===== config.mk =====
export PLATFORM = asap7
export DESIGN_NAME = key_conditioner_flat
export DESIGN_NICKNAME = d
export VERILOG_FILES = /design/src/rtl/key_conditioner_if.sv /design/src/rtl/key_conditioner.sv /design/src/flat_wrapper.sv
export SDC_FILE = /design/constraint.sdc
export NUM_CORES = 1
export LEC_CHECK = 0
export ABC_AREA = 1
export BUFFER_PORTS_ARGS = -buffer_cell BUFx2_ASAP7_75t_R
export CAP_MARGIN = 5
export CORE_UTILIZATION = 50
export CORNER = TC
export DETAILED_ROUTE_END_ITERATION = 16
export PLACE_DENSITY = 0.76
export SYNTH_ARGS = -nofsm -noshare
export SYNTH_HDL_FRONTEND = slang
export SYNTH_SLANG_ARGS = --single-unit

===== constraint.sdc =====
# times in ps, capacitances in fF
create_clock -name clk -period 370 [get_ports clk]
set_input_delay 37 -clock clk [delete_from_list [all_inputs] [get_ports clk]]
set_output_delay 37 -clock clk [all_outputs]
set_load 3 [all_outputs]

===== src/rtl/key_conditioner_if.sv =====
// Key conditioner bus: raw active-low buttons in, debounced events and levels out.
interface key_conditioner_if #(
  parameter int NKEYS = 3
);
  logic [NKEYS-1:0] key_n;
  logic [NKEYS-1:0] pressed;
  logic [NKEYS-1:0] released;
  logic [NKEYS-1:0] level;

  modport master (output key_n, input pressed, input released, input level);
  modport slave  (input key_n, output pressed, output released, output level);
endinterface


===== src/rtl/key_conditioner.sv =====
// Per-key synchronizer + 4-state debounce FSM producing press/release pulses and a level.
// Optional auto-repeat of pressed while held is built when KEY_AUTOREPEAT_EN is defined.
module key_conditioner #(
  parameter int NKEYS    = 3,
  parameter int DEBOUNCE = 500000,
  parameter int CNT_W    = 20,
  parameter int HOLD     = 50000000,
  parameter int REPEAT   = 10000000,
  parameter int RPT_W    = 26
) (
  input  logic              clk,
  input  logic              rst,
  key_conditioner_if.slave  kif
);
  typedef enum logic [1:0] {IDLE, PRESS_WAIT, HELD, RELEASE_WAIT} state_t;

  localparam logic [CNT_W-1:0] CNT_LAST = CNT_W'(DEBOUNCE - 1);

  logic [NKEYS-1:0] sync1_q, sync1_d, sync2_q, sync2_d;
  logic [NKEYS-1:0] pressed_q, pressed_d, released_q, released_d, level_q, level_d;
  state_t           state_q [NKEYS];
  state_t           state_d [NKEYS];
  logic [CNT_W-1:0] cnt_q [NKEYS];
  logic [CNT_W-1:0] cnt_d [NKEYS];

`ifdef KEY_AUTOREPEAT_EN
  localparam logic [RPT_W-1:0] HOLD_LAST = RPT_W'(HOLD - 1);
  localparam logic [RPT_W-1:0] RPT_LAST  = RPT_W'(REPEAT - 1);

  // rphase marks that the initial HOLD delay has elapsed and REPEAT spacing applies.
  logic [RPT_W-1:0] rcnt_q [NKEYS];
  logic [RPT_W-1:0] rcnt_d [NKEYS];
  logic [NKEYS-1:0] rphase_q, rphase_d;
`else
  localparam int unused_rpt_cfg = HOLD + REPEAT + RPT_W;
`endif

  always_comb begin
    sync1_d    = ~kif.key_n;
    sync2_d    = sync1_q;
    pressed_d  = '0;
    released_d = '0;
    level_d    = '0;
`ifdef KEY_AUTOREPEAT_EN
    rphase_d   = rphase_q;
`endif
    for (int i = 0; i < NKEYS; i++) begin
      state_d[i] = state_q[i];
      cnt_d[i]   = cnt_q[i];
`ifdef KEY_AUTOREPEAT_EN
      rcnt_d[i]  = rcnt_q[i];
`endif
      case (state_q[i])
        IDLE: begin
          if (sync2_q[i]) begin
            state_d[i] = PRESS_WAIT;
            cnt_d[i]   = '0;
          end
        end
        PRESS_WAIT: begin
          if (!sync2_q[i]) begin
            state_d[i] = IDLE;
          end else if (cnt_q[i] == CNT_LAST) begin
            state_d[i]   = HELD;
            pressed_d[i] = 1'b1;
`ifdef KEY_AUTOREPEAT_EN
            rcnt_d[i]    = '0;
            rphase_d[i]  = 1'b0;
`endif
          end else begin
            cnt_d[i] = cnt_q[i] + CNT_W'(1);
          end
        end
        HELD: begin
          if (!sync2_q[i]) begin
            state_d[i] = RELEASE_WAIT;
            cnt_d[i]   = '0;
          end
`ifdef KEY_AUTOREPEAT_EN
          else if ((!rphase_q[i] && rcnt_q[i] == HOLD_LAST) ||
                   ( rphase_q[i] && rcnt_q[i] == RPT_LAST)) begin
            pressed_d[i] = 1'b1;
            rcnt_d[i]    = '0;
            rphase_d[i]  = 1'b1;
          end else begin
            rcnt_d[i] = rcnt_q[i] + RPT_W'(1);
          end
`endif
        end
        RELEASE_WAIT: begin
          if (sync2_q[i]) begin
            state_d[i] = HELD;
          end else if (cnt_q[i] == CNT_LAST) begin
            state_d[i]    = IDLE;
            released_d[i] = 1'b1;
`ifdef KEY_AUTOREPEAT_EN
            rcnt_d[i]     = '0;
            rphase_d[i]   = 1'b0;
`endif
          end else begin
            cnt_d[i] = cnt_q[i] + CNT_W'(1);
          end
        end
        default: state_d[i] = IDLE;
      endcase
      level_d[i] = (state_d[i] == HELD) || (state_d[i] == RELEASE_WAIT);
    end
  end

  always_ff @(posedge clk or posedge rst) begin
    if (rst) begin
      sync1_q    <= '0;
      sync2_q    <= '0;
      pressed_q  <= '0;
      released_q <= '0;
      level_q    <= '0;
      for (int i = 0; i < NKEYS; i++) begin
        state_q[i] <= IDLE;
        cnt_q[i]   <= '0;
`ifdef KEY_AUTOREPEAT_EN
        rcnt_q[i]  <= '0;
`endif
      end
`ifdef KEY_AUTOREPEAT_EN
      rphase_q   <= '0;
`endif
    end else begin
      sync1_q    <= sync1_d;
      sync2_q    <= sync2_d;
      pressed_q  <= pressed_d;
      released_q <= released_d;
      level_q    <= level_d;
      for (int i = 0; i < NKEYS; i++) begin
        state_q[i] <= state_d[i];
        cnt_q[i]   <= cnt_d[i];
`ifdef KEY_AUTOREPEAT_EN
        rcnt_q[i]  <= rcnt_d[i];
`endif
      end
`ifdef KEY_AUTOREPEAT_EN
      rphase_q   <= rphase_d;
`endif
    end
  end

  assign kif.pressed  = pressed_q;
  assign kif.released = released_q;
  assign kif.level    = level_q;
endmodule


===== src/flat_wrapper.sv =====
// flat-port wrapper written by rule: the top's interface ports become plain ports
module key_conditioner_flat 
#(
  parameter int NKEYS    = 3,
  parameter int DEBOUNCE = 500000,
  parameter int CNT_W    = 20,
  parameter int HOLD     = 50000000,
  parameter int REPEAT   = 10000000,
  parameter int RPT_W    = 26
)
  (clk, rst, kif_key_n, kif_pressed, kif_released, kif_level);
  key_conditioner_if #(.NKEYS(NKEYS)) kif_i ();
  input  logic clk;
  input  logic rst;
  input wire logic [$bits(kif_i.key_n)-1:0] kif_key_n;
  output wire logic [$bits(kif_i.pressed)-1:0] kif_pressed;
  output wire logic [$bits(kif_i.released)-1:0] kif_released;
  output wire logic [$bits(kif_i.level)-1:0] kif_level;
  assign kif_i.key_n = kif_key_n;
  assign kif_pressed = kif_i.pressed;
  assign kif_released = kif_i.released;
  assign kif_level = kif_i.level;
  key_conditioner #(.NKEYS(NKEYS), .DEBOUNCE(DEBOUNCE), .CNT_W(CNT_W), .HOLD(HOLD), .REPEAT(REPEAT), .RPT_W(RPT_W)) u_core (.clk(clk), .rst(rst), .kif(kif_i));
endmodule

=== Word-level counts from Yosys, hierarchy flattened ===
Index checks and enable logic that the tools add are counted.
Widths: inputs -> output; s select.

* Add/subtract/negate cells: 3
* Multiply operators: 0
* Divide/modulo/power cells: 0
* Order comparisons: 0
* Eq/ne operators: 30
* Shifts and indexed selects: 0
* Muxes and demuxes: 54
* Bitwise gates (word level): 1
* Reductions and logical operators: 9

{| class="wikitable"
|+ Operator list
! operator !! number
|-
| $mux 20 || 15
|-
| $pmux 20 s4 || 3
|-
| $add 20x1->20 const B || 3
|-
| $eq 20x19->1 const B || 3
|-
| $mux 2 || 18
|-
| $eq 2x2->1 const B || 12
|-
| $pmux 2 s4 || 3
|-
| $mux 1 || 15
|-
| $ne 2x1->1 const B || 6
|-
| $ne 2x2->1 const B || 6
|-
| $reduce_and 4->1 || 3
|-
| $eq 2x1->1 const B || 3
|-
| $logic_not 2->1 || 3
|-
| $logic_or 1x1->1 || 3
|-
| $not 3->3 || 1
|}

* Register bits after elaboration: 81
* Bits in latches: 0
* Memory bits (writable): 0
* Memory bits (read-only): 0
* Bits of input ports: 5
* Output and inout port bits: 9
* Logic and storage cells: 108
* Memories: 0

=== Depth between registers and ports, before layout ===
Gate-level depths: netlist of run 1.

* Depth in word-level cells: 6
* Gate-level depth with buffers: 9
* Mapped depth without buffers: 8

=== Worst setup path after synthesis of run 1 ===
OpenSTA, ideal clock, no wires.

* Kind: reg-to-reg
* Start point: register u_core.cnt_q[20] (netlist name)
* End point: register u_core.cnt_q[36] (netlist name)
* Arrival time: 252.2 ps
* Setup slack: 91.1 ps
* Cell stages (with the launch flop): 9
* Path buffers: 0
* Clock period less this slack: 278.9 ps
* Cells stage by stage: DFFASRHQNx1 -> NOR2x1 -> NAND2x1 -> NOR2x1 -> NAND2x2 -> INVx2 -> AOI21x1 -> OAI21x1 -> OAI21x1

* Word-level cells in the longest chain between the ends: 4
* Elaborated cells between the ends (all ways): 6
* Those cells by class: add/sub: 1; eq/ne: 1; mux: 4

{| class="wikitable"
|+ RTL lines
! item !! RTL line !! text
|-
| start: declaration || key_conditioner.sv:23 || <nowiki>logic [CNT_W-1:0] cnt_q [NKEYS];</nowiki>
|-
| start signal: indexed assignment || key_conditioner.sv:135 || <nowiki>cnt_q[i] <= cnt_d[i];</nowiki>
|-
| $add 20x1->20 or $eq 20x19->1 (tied branches) || - ||
|-
| $mux 20 (*) || key_conditioner.sv:63, key_conditioner.sv:93 ||
|-
| $mux 20, on equally long branches || key_conditioner.sv:91, key_conditioner.sv:61 ||
|-
| $pmux 20 s4 (*) || key_conditioner.sv:53 || <nowiki>case (state_q[i])</nowiki>
|}

Every way passes the cells marked *; elsewhere a longest branch is shown, timed or not. The select of a mux whose other input is x is not followed.
A chain may end at the register's enable or synchronous reset.

=== Worst setup path after layout of run 1 ===
* Start point: register u_core.cnt_q[0] (netlist name)
* End point: register u_core.cnt_q[16] (netlist name)

The elaborated chain is that of the path after synthesis.

==> results.md, run 1 <==
- Post-CTS repair changed the size of 0 cells.
- In the global route stage, overall resource usage came out at 7.823%.
- The register-to-register setup slack is 69 ps.
- Dividing the final minimum period by the clock period gives 81.32%.
- The area growth from synthesis to layout is 9.454%.
- Leaving out fill and tap cells, the most frequent cell in the layout is OAI21x1_ASAP7_75t_R.
- After clock tree synthesis, the setup repair step added 0 buffers.
- The count of endpoints failing hold in the final timing report is 0.
- Measured against its own limit, the worst slew margin works out to 51.95%.
- The static leakage power is 64.32 nW.
- The smallest clock period supported by the final layout is computed as 300.9 ps.
- In this run, synthesis produced a sequential element count of 78.
- The maximum root-to-sink buffer count is 2.
- The clock net sink count is 78.
- The die height is 14.92 µm.
- The share of the synthesized area in the top cell type is 35.44%.
- The critical path data arrival time is 346 ps.
- The die covers 222.5 µm².
- Setup repair after global routing left no endpoint under its margin.
- In this run the clock root is driven by a BUFx4_ASAP7_75t_R.
- Traced cell by cell, the critical path runs through NOR2x2 -> NAND2x2 -> INVx2 -> NAND2x2 -> NOR3x2 -> NOR2x2 -> INVx2 -> OAI21x1.
- The fmax is 3.324 GHz.
- After the first detailed-routing iteration, the DRC count stood at 110.
- The post-route DRC violation count is 0.
- For this design, the slowest cell found on the critical path is DFFASRHQNx1_ASAP7_75t_R.
- The clock tree from TritonCTS is built.
- The total inserted antenna cells is 0.
- The share of final-layout standard cells stronger than drive strength 1 is 14.15%.
- The power density of the placed cells is 3960 nW/µm².
- The final layout contains 749 nets.
- The cell area after synthesis is 83.44 µm².
- At the end of routability-driven placement, the weighted congestion stood at 0.5764.
- In this run the critical register-to-register path is captured at u_core.cnt_q[16].
- The fraction of synthesis flops using an asynchronous set or reset pin is 100.0%.
- The flip-flop cell with the highest count after synthesis is DFFASRHQNx1_ASAP7_75t_R.
- The maximum level of the CTS H-tree is 3.
- The starting density of the core is 51.16%.
- For the final routed database, the setup TNS stands at 0 ps.
- Sequential cells were found to cover 35.44% of the synthesized design area.
- The critical path is of the flip-flop to flip-flop type.
- The instance count after placement with tap cells included is 819.
- In this design, the stage delay of the slowest critical-path cell is 82 ps.
- Summed over all layers, the routed wires come to 1.378 mm.
- Yosys attributes the largest share of cell area to DFFASRHQNx1_ASAP7_75t_R, OAI21x1_ASAP7_75t_R, NAND2x1_ASAP7_75t_R.
- For the worst-skew pair, the clock arrives at the later sink with an insertion delay of 66 ps.
- The start of the worst register-to-register path is u_core.cnt_q[0].
- Port buffering added 13 buffers.
- The via-per-instance ratio is 6.534.
- Global routing finished with a remaining overflow of 0.
- The clock arrives with 4.932 ps of skew.
- The via count of the first global-routing pass is 5204.
- A synthesized cell averages 0.1280 µm².
- For this run, the number of Yosys warnings is 1.
- The total of max-cap violations is 0.
- The maximum fanout along the worst path is 20.
- The class of the tightest hold or removal check is primary input to asynchronous set/reset pin.
- After clock tree synthesis, the clock-pin slew on the worst setup and hold paths is 28 ps.
- The wire length per cell is 1.635 µm.
- The number of detailed-routing iterations run before antenna repair is 3.
- STA classifies the critical path endpoint as a flip-flop.
- The flow ran to the end, and the final reports show no timing, DRC or antenna violations.
- The synthesized instance count is 652.
- The number of different library cells in the post-synthesis netlist is 29.
- DFFASRHQNx1_ASAP7_75t_R takes more of the synthesized area than any other cell.
- After the flow finishes, the layout carries non-filler instances totaling 843.
- Setup violations remaining at the end of the flow were counted as 0.
- The global-route wire length before repair is 2.340 mm.
- Across the VDD grid, the largest voltage drop is 1.479 mV.
- The filler cells instantiated in the layout total 848.
- The total I/O pin count is 14.
- Entering global routing, the biggest net connects 79 pins.
- The total number of placement rows is 47.
- The required time at the endpoint of the critical path is 415 ps.
- The worst reg-to-reg path cell count is 8.
- The horizontal extent of the die is 14.92 µm.
- The count of pins over their slew limit was 0.
- The number of antenna-violating nets in the routed design is 0.
- Across all layers, the routed design uses 5508 vias.
- The detailed placer's ending HPWL is 1.002 mm.
- In the layout the commonest cells are OAI21x1_ASAP7_75t_R, NAND2x1_ASAP7_75t_R, INVx1_ASAP7_75t_R, NOR2x1_ASAP7_75t_R.
- The startpoint type of the worst setup path is a flip-flop.
- After floorplanning, the core was sized to cover 163.1 µm².
- The number of clock buffers added by TritonCTS is 9.
- The worst-margin pin slew is 153.8 ps.
-- timing repair --
action / CTS / global route
hold endpoints to repair: 3 / 2
hold buffers: 6 / 2
endpoints found under the setup margin: 0 / 0
-- flip-flops by register name, summed over array words and instances (netlist names) --
| signal | flops |
|---|---|
| u_core.cnt_q | 60 |
| u_core.kif.level | 1 |
| u_core.kif.pressed | 3 |
| u_core.kif.released | 3 |
| u_core.state_q | 5 |
| u_core.sync1_q | 3 |
| u_core.sync2_q | 3 |
-- cells by family after synthesis --
family                 after synthesis  synth area share [%]
AO/OA/AOI/OAI                      159                 21.72
XOR/XNOR                            21                 4.036
buffers and inverters              132                 8.440
flip-flops                          78                 35.44
other                                1               0.05242
AND/OR/NAND/NOR                    261                 30.32
-- metal layers --
| metal | GRT usage, % | wire length [µm] | vias to the layer above |
|---|---|---|---|
| M6 | 0 | 0 | 0 |
| M2 | 18.08 | 546 | 3108 |
| M5 | 1.954 | 21 | 0 |
| M7 | 0 | 0 | - |
| M4 | 1.527 | 95 | 19 |
| M1 | - | - | 2158 |
| M3 | 16.42 | 715 | 223 |
-- synthesized netlist by cell type (all sizes together), types with 7 or more instances --
| master | instances |
|---|---|
| XOR2 | 18 |
| AND4 | 7 |
| DFFASRHQN | 78 |
| AO21 | 22 |
| NAND2 | 102 |
| AOI21 | 20 |
| OAI21 | 114 |
| BUF | 29 |
| NAND3 | 18 |
| INV | 103 |
| AND3 | 21 |
| AND2 | 15 |
| NOR2 | 85 |
-- through the flow --
stage / setup slack (ps) / utilization (%) / hold slack (ps) / power (mW) / cell area (µm²)
final: 69.13 / 56.00 / 0.2752 / 0.3617 / 91.33
after CTS: 71.88 / 55.91 / 1.725 / 0.3644 / 91.18
after global routing: 57.92 / 56.00 / 6.479 / 0.3748 / 91.33
after global placement: 77.08 / 54.68 / 46.92 / 0.2106 / 89.19
after floorplan: 91.11 / - / 30.73 / 0.2065 / 86.81
after detailed placement: 71.93 / 54.68 / 46.67 / 0.2115 / 89.19
-- final cells by class --
cell class | count | area [µm²] | area share [%]
clock buffer | 10 | 0.9914 | 1.086
clock inverter | 6 | 0.5686 | 0.6226
inverter | 103 | 4.622 | 5.061
multi-input combinational | 441 | 46.79 | 51.23
sequential | 78 | 29.57 | 32.38
tap | 94 | 2.741 | 3.001
tie | 78 | 3.412 | 3.736
timing repair buffer | 33 | 2.639 | 2.890
-- worst max path at each step --
| stage | from | to | slack, ps | depth (start not counted) |
|---|---|---|---|---|
| global placement | u_core.cnt_q[20] | u_core.cnt_q[28] | 77 | 7 |
| floorplan | u_core.cnt_q[20] | u_core.cnt_q[36] | 91 | 8 |
| finish | u_core.cnt_q[0] | u_core.cnt_q[16] | 69 | 8 |
| global route | u_core.cnt_q[0] | u_core.cnt_q[18] | 58 | 8 |
| CTS | u_core.cnt_q[20] | u_core.cnt_q[39] | 72 | 8 |
| detailed placement | u_core.cnt_q[40] | u_core.cnt_q[52] | 72 | 8 |
-- worst max-delay path, delay by kind of cell (launching register included) --
kind / cells / cell delay, ps
AOI/OAI and AO/OA: 1 / 26
buffers and inverters: 2 / 61
DFF: 1 / 82
and+or+nand+nor: 5 / 105
-- power by group --
group	total, mW	switching (mW)	internal [mW]	leakage (nW)
Clock	0.154	0.0981	0.0558	1.83
Sequential	0.157	0.00704	0.150	11.4
Combinational	0.0507	0.0368	0.0138	51.1
Total	0.362	0.142	0.220	64.3
(Power assumes the default switching activity.)
==> inputs of run 2 (changes only) <==
--- a/config.mk
+++ b/config.mk
@@ -11,7 +11,7 @@
 export CORE_UTILIZATION = 50
 export CORNER = TC
 export DETAILED_ROUTE_END_ITERATION = 16
-export PLACE_DENSITY = 0.76
+export PLACE_DENSITY = 0.79
 export SYNTH_ARGS = -nofsm -noshare
 export SYNTH_HDL_FRONTEND = slang
 export SYNTH_SLANG_ARGS = --single-unit
==> constraint.sdc (replaced) <==
# times in ps, capacitances in fF
create_clock -name clk -period 261 [get_ports clk]
set_input_delay 26.1 -clock clk [delete_from_list [all_inputs] [get_ports clk]]
set_output_delay 26.1 -clock clk [all_outputs]
set_load 3 [all_outputs]
==> run 2 against run 1 <==
Utilization up 6.0 points. Largest power group is now the clock network. Non-clock buffer count is 94 higher. Highest routed layer unchanged. Largest cell class unchanged. Clock skew down 0.058 ps.
==> results.md, run 2 (synthesis gave the netlist of run 1 again) <==
- The total of max-cap violations is 0.
- Across every metal layer, demand over resource in global routing totals 8.700%.
- Setup repair after global routing could not meet its margin everywhere.
- The flow ran to the end, and the final reports show no timing, DRC or antenna violations.
- Setup violations remaining at the end of the flow were counted as 0.
- The critical path in this run is classified as flip-flop to flip-flop.
- Dividing the detail-routed wire length by the instance count gives 1.642 µm.
- The library cell used most frequently in the layout, excluding fill and tap cells, is OAI21x1_ASAP7_75t_R.
- The M3 routed wirelength is 849 µm.
- The worst register-to-register path ends at u_core.cnt_q[56].
- After layout, the worst setup slack is 3.918 ps.
- The via count of the first global-routing pass is 5831.
- The number of cells on the worst reg-to-reg path is 8.
- The M4 track demand over resource in global routing is 1.685%.
- The M3 routing resource usage after global routing is 19.39%.
- Clock-pin slew was measured on the worst setup and hold paths at 26 ps.
- The overall power is 546.7 µW.
- The startpoint type of the worst setup path is a flip-flop.
- The maximum fanout along the worst path is 12.
- The endpoint of the most critical setup path is u_core.cnt_q[56].
- The critical path data arrival time is 304 ps.
- The start of the worst register-to-register path is u_core.cnt_q[42].
- For this run, the number of standard cells in the final layout without fillers is 936.
- The via-per-instance ratio is 6.365.
- The routing usage on M2 is 18.94%.
- The area enclosed by the die boundary is 222.5 µm².
- In this run the deepest clock path goes through 2 buffers.
- At the end of the flow, the number of nets in the layout was 843.
- The flip-flop count of the largest register after layout is 60.
- The number of antenna-violating nets in the routed design is 0.
- During placement, the flow inserted port buffers numbering 13.
- 14 I/O pins were placed.
- The clock net sink count is 78.
- In this run the tightest slew margin relative to its limit is 72.10%.
- The first routing iteration left 143 violations.
- TritonCTS built the clock tree.
- The first global-routing pass estimated 2.594 mm of wire.
- The aggregate global routing overflow is 0.
- Detailed placement finished with a half-perimeter wire length of 1.138 mm.
- The number of detailed-routing iterations run before antenna repair is 4.
- The worst-margin pin slew is 89.28 ps.
- The horizontal extent of the die is 14.92 µm.
- Summing over every cut layer, the via total after detailed routing is 5958.
- The required time at the endpoint of the critical path is 308 ps.
- The aggregate routed wire length is 1.537 mm.
- At the later pin of the worst-skew pair, clock insertion delay measures 65 ps.
- The initial utilization of the core area, before any placement, comes to 51.16%.
- The tightest hold margin is 7.235 ps.
- The die height is 14.92 µm.
- The power density of the placed cells is 5409 nW/µm².
- The wire length on M2 is 547 µm.
- The peak supply drop is 1.906 mV.
- The final critical-path required period is 257.1 ps.
- The critical path startpoint is u_core.cnt_q[42].
- The count of endpoints failing hold in the final timing report is 0.
- The static leakage power is 84.23 nW.
- In the detailed route, the total length drawn on M4 is 113 µm.
- After detailed placement, the design holds a cell count of 888.
- The total placed instance area is 96.45 µm².
- From synthesis to final layout, the design area changed by 21.13%.
- The global-route layer with the greatest usage is M3.
- The clock arrives with 4.874 ps of skew.
- The maximum number of pins on one net before global-route repair is 35.
- With fillers left out, the area of the finished cells amounts to 101.1 µm².
- The post-route netlist has 24.82% of its cells at a drive strength greater than 1.
- Of the available clock period, the critical path in the final layout requires 98.50%.
- The top cell types in the final layout, fill and taps aside, are OAI21x1_ASAP7_75t_R, INVx1_ASAP7_75t_R, NAND2x1_ASAP7_75t_R, BUFx3_ASAP7_75t_R.
- The placement-stage worst setup slack is -1.838 ps.
- The class of the tightest hold or removal check is primary input to asynchronous set/reset pin.
- The register-to-register setup slack is 4 ps.
- In this run, CTS created clock tree buffers numbering 9.
- The routability congestion estimate from global placement is 0.5501.
- After detailed routing, the number of remaining DRC violations is 0.
- STA classifies the critical path endpoint as a flip-flop.
- For this run, the top clock speed supported by timing is 3.890 GHz.
- The core region is 163.1 µm².
- The top register by number of flip-flops is u_core.cnt_q.
- The number of antenna diodes in the final layout is 0.
- In the final layout, the registers with the most flip-flops are u_core.cnt_q (60), u_core.state_q (5).
- The total number of placement rows is 47.
- The count of pins over their slew limit is 0.
- The clock tree synthesis step divided the H-tree into 3 levels.
- The cell sitting at the root of the clock tree is a BUFx4_ASAP7_75t_R.
## run 2: cell types whose count changed in the layout (fill, tap and decap cells not counted), sizes merged
cell	delta
BUF	+95
INV	-2
## run 2: final cells by class
| class | count | area (µm²) |
|---|---|---|
| fill | 821 | 62.02 |
| multi-input combinational | 441 | 47.47 |
| sequential | 78 | 29.57 |
| timing repair buffer | 127 | 11.55 |
| inverter | 103 | 4.651 |
| tie | 78 | 3.412 |
| tap | 94 | 2.741 |
| clock buffer | 11 | 1.327 |
| clock inverter | 4 | 0.3499 |
## run 2: worst min path at each step
stage                 start           endpoint  slack [ps]  cells after the start
3_3_place_gp   kif_key_n[1]  u_core.sync1_q[1]          36                      2
4_1_cts                 rst  u_core.sync2_q[0]           7                      4
5_1_grt        kif_key_n[0]  u_core.sync1_q[0]           6                      5
3_5_place_dp   kif_key_n[1]  u_core.sync1_q[1]          36                      2
6_report                rst  u_core.sync2_q[0]           7                      4
2_1_floorplan  kif_key_n[0]  u_core.sync1_q[0]          20                      1
## run 2: critical path: stages, from the launching register on
cell and delay, ps:
DFFASRHQNx1_ASAP7_75t_R 74, NOR2x1_ASAP7_75t_R 26, NAND2x2_ASAP7_75t_R 14, NOR2x1_ASAP7_75t_R 16
NAND3x1_ASAP7_75t_R 16, OAI21x1_ASAP7_75t_R 29, BUFx6f_ASAP7_75t_R 34, AOI21x1_ASAP7_75t_R 14
NOR2x1_ASAP7_75t_R 14
## run 2: per-layer routing
layer,share of wire [%],up-vias
M3,55,265
M2,36,3326
M1,-,2343
M5,1.7,0
M4,7.4,24
M6,0,0
M7,0,-
## run 2: report_power, final
group	switching [mW]	leakage, nW	internal [mW]
sequential	0.00680	11.4	0.213
combinational	0.0604	70.7	0.0328
clock	0.132	2.10	0.102
total	0.199	84.2	0.348
## run 2: repair_timing
item / in CTS / in global routing
hold buffers: 11 / 0
resized for setup: 0 / 5
pin swaps: 1 / 11
gates cloned: 0 / 1
endpoints found under the setup margin: 5 / 48
setup buffers: 4 / 17
endpoints found under the hold margin: 20 / 0
## run 2: per-stage QoR
stage          setup TNS (ps)  utilization, %
2_1_floorplan          -195.5               -
3_3_place_gp                0           59.14
3_5_place_dp           -2.823           59.14
4_1_cts                     0           60.91
5_1_grt                -30.72           61.97
6_report                    0           61.97
==> inputs of run 3 (changes only) <==
--- a/config.mk
+++ b/config.mk
@@ -11,7 +11,7 @@
 export CORE_UTILIZATION = 50
 export CORNER = TC
 export DETAILED_ROUTE_END_ITERATION = 16
-export PLACE_DENSITY = 0.79
+export PLACE_DENSITY = 0.76
 export SYNTH_ARGS = -nofsm -noshare
 export SYNTH_HDL_FRONTEND = slang
 export SYNTH_SLANG_ARGS = --single-unit
==> constraint.sdc (replaced) <==
# times in ps, capacitances in fF
create_clock -name clk -period 245 [get_ports clk]
set_input_delay 24.5 -clock clk [delete_from_list [all_inputs] [get_ports clk]]
set_output_delay 24.5 -clock clk [all_outputs]
set_load 3 [all_outputs]
==> run 3 against run 2 <==
The flow now finishes with violations (negative setup slack). Die area stayed put. Via count is 5.1% higher. Sequential power is 6% higher. Non-clock buffer count is 67 higher. Highest routed layer unchanged. Fmax is 1.4% lower. Sequential share of layout area is 2.2 points lower. Register-to-register slack worse by 20 ps. Sequential cell count stayed put.
==> results.md, run 3 (synthesis gave the netlist of run 1 again) <==
- The flow ran to the end, but the final reports show violations.
- The final reports fail on negative setup slack.
- The total inserted antenna cells is 0.
- Setup total negative slack on the finished layout was measured at -328.4 ps.
- The peak supply drop is 2.222 mV.
- In the final design database the tool counted 910 nets.
- The horizontal extent of the die is 14.92 µm.
- At the pin with the least slew margin, the transition time is 75.23 ps.
- The H-tree generated during clock tree synthesis spans 3 levels.
- The count of endpoints failing hold in the final timing report was 0.
- The root cell of the clock tree is BUFx4_ASAP7_75t_R.
- The post-route DRC violation count is 0.
- The maximum fanout along the worst path is 5.
- Once detail routing completed, the nets flagged for antenna violations numbered 0.
- The area inside the core boundary is 163.1 µm².
- In the routed layout, each cell is associated on average with a via count of 6.240.
- The clock tree from TritonCTS is built.
- The clock-pin slew of the registers on the worst-case setup and hold paths is 25 ps.
- The startpoint type of the worst setup path is a flip-flop.
- Cells with a size suffix above 1 make up 32.34% of the layout.
- The wire-length estimate of the detail-placed layout is 1.177 mm.
- The first global-routing pass estimated 2.690 mm of wire.
- The area enclosed by the die boundary is 222.5 µm².
- Based on the critical path, the design can be clocked at up to 3.835 GHz.
- The longest clock path from root to sink contains 2 buffers.
- The library cells used most frequently in the layout, excluding fill and tap cells, are BUFx3_ASAP7_75t_R, OAI21x1_ASAP7_75t_R, INVx1_ASAP7_75t_R, NAND2x1_ASAP7_75t_R.
- The final critical-path share of the clock period is 106.4%.
- The placement-stage worst setup slack is -23.20 ps.
- For the worst setup path, the data arrival time is 309 ps.
- The static leakage power is 101.5 nW.
- For the worst setup path, the data required time is 293 ps.
- The capturing element type of the critical path is a flip-flop.
- The detailed router placed 6259 vias in this run.
- The filler cells instantiated in the layout total 749.
- For this block, the initial DRC count from the detailed router was 70.
- The most frequent standard cell in the layout excluding fill and tap cells is BUFx3_ASAP7_75t_R.
- The tool flagged a number of max-cap violations equal to 0.
- Across every metal layer, demand over resource in global routing totals 9.045%.
- TritonCTS created 9 clock buffers.
- The starting density of the core is 51.16%.
- The top register by number of flip-flops is u_core.cnt_q.
- In this run the vertical extent of the chip is 14.92 µm.
- The number of endpoints failing setup at the final stage is 44.
- In the final layout, the registers with the most flip-flops are u_core.cnt_q (60), u_core.state_q (5).
- The total number of placement rows is 47.
- During I/O placement, the number of pins put on the boundary was 14.
- For this design the ratio of total power to cell area is 5444 nW/µm².
- The worst clock skew is 4.417 ps.
- The clock latency on the worst-skew pair is 66 ps.
- The via count of the first global-routing pass is 6040.
- Summed over all layers, the routed wires come to 1.627 mm.
- The worst path setup slack after routing is -15.75 ps.
- The worst slew margin relative to its limit is 76.49%.
- Port buffering added 13 buffers.
- The count of pins over their slew limit came to 0.
- The aggregate global routing overflow is 0.
- Setup repair after global routing could not meet its margin everywhere.
- The area growth from synthesis to layout is 31.15%.
- The number of detailed-routing iterations run before antenna repair is 4.
- The maximum number of pins on one net before global-route repair is 34.
- The critical path is of the flip-flop to flip-flop type.
- The clock net sink count is 78.
- The tightest min-delay check is of the primary input to flip-flop type.
- The routability congestion estimate from global placement is 0.5591.
- The wire length per cell is 1.622 µm.
- Counting I/O delays and the setup requirement, the final critical path takes 260.8 ps.
- The flip-flop count of the largest register after layout is 60.
run 3: final cells by class:
cell class | instances | area, µm² | share of cell area (%)
multi-input cells | 441 | 48.32 | 44.15
flip-flops and latches | 78 | 29.57 | 27.02
repair buffers | 194 | 18.98 | 17.35
inverters | 103 | 4.739 | 4.330
tie cells | 78 | 3.412 | 3.118
well taps | 94 | 2.741 | 2.505
clock buffers | 11 | 1.327 | 1.212
clock inverters | 4 | 0.3499 | 0.3197
run 3: metrics by stage:
stage / power (mW) / cells / cell area (µm²) / hold slack (ps) / utilization (%)
finish: 0.5957 / 1003 / 109.4 / 8.803 / 67.10
global route: 0.6154 / 1003 / 109.4 / 2.555 / 67.10
CTS: 0.5948 / 989 / 107.1 / 0.3572 / 65.69
detailed placement: 0.3388 / 940 / 101.6 / 34.04 / 62.27
global placement: 0.3366 / 940 / 101.6 / 33.86 / 62.27
floorplan: 0.3153 / 729 / 88.14 / 18.23 / -
run 3: routing by layer:
metal / routed length [µm] / vias up / global-route usage (%)
M7: 0 / - / 0
M6: 0 / 0 / 0
M3: 899 / 309 / 20.26
M1: - / 2476 / -
M2: 561 / 3445 / 19.50
M4: 140 / 29 / 1.878
M5: 27 / 0 / 1.991
run 3: worst paths after layout:
path	slack, ps	from	endpoint	cells after the start
max in group asynchronous	143	rst	u_core.cnt_q[58]	6
min reg2reg	46	u_core.sync1_q[1]	u_core.sync2_q[1]	1
min in group asynchronous	19	rst	u_core.cnt_q[37]	5
max reg2reg	-16	u_core.cnt_q[57]	u_core.cnt_q[53]	9
min	9	kif_key_n[0]	u_core.sync1_q[0]	5
max	-16	u_core.cnt_q[57]	u_core.cnt_q[53]	9
run 3: timing repair:
item | CTS | global route
setup buffers | 20 | 10
setup endpoints to repair | 60 | 66
endpoints found under the hold margin | 17 | 6
pin swaps | 22 | 46
resized for setup | 27 | 22
hold buffers | 11 | 1
cloned | 3 | 4
run 3: power by group:
group,switching [mW],internal (mW)
clock network,0.140,0.108
registers,0.00688,0.227
logic,0.0685,0.0451
total,0.215,0.380
run 3: critical path, stage by stage (launching register included):
cell,delay [ps]
DFFASRHQNx1_ASAP7_75t_R,67
NOR2x1_ASAP7_75t_R,20
NAND2x1_ASAP7_75t_R,20
NOR2x1_ASAP7_75t_R,18
NAND3x1_ASAP7_75t_R,16
OAI21x1_ASAP7_75t_R,28
BUFx6f_ASAP7_75t_R,27
BUFx6f_ASAP7_75t_R,21
AOI21x1_ASAP7_75t_R,11
NOR2x1_ASAP7_75t_R,13
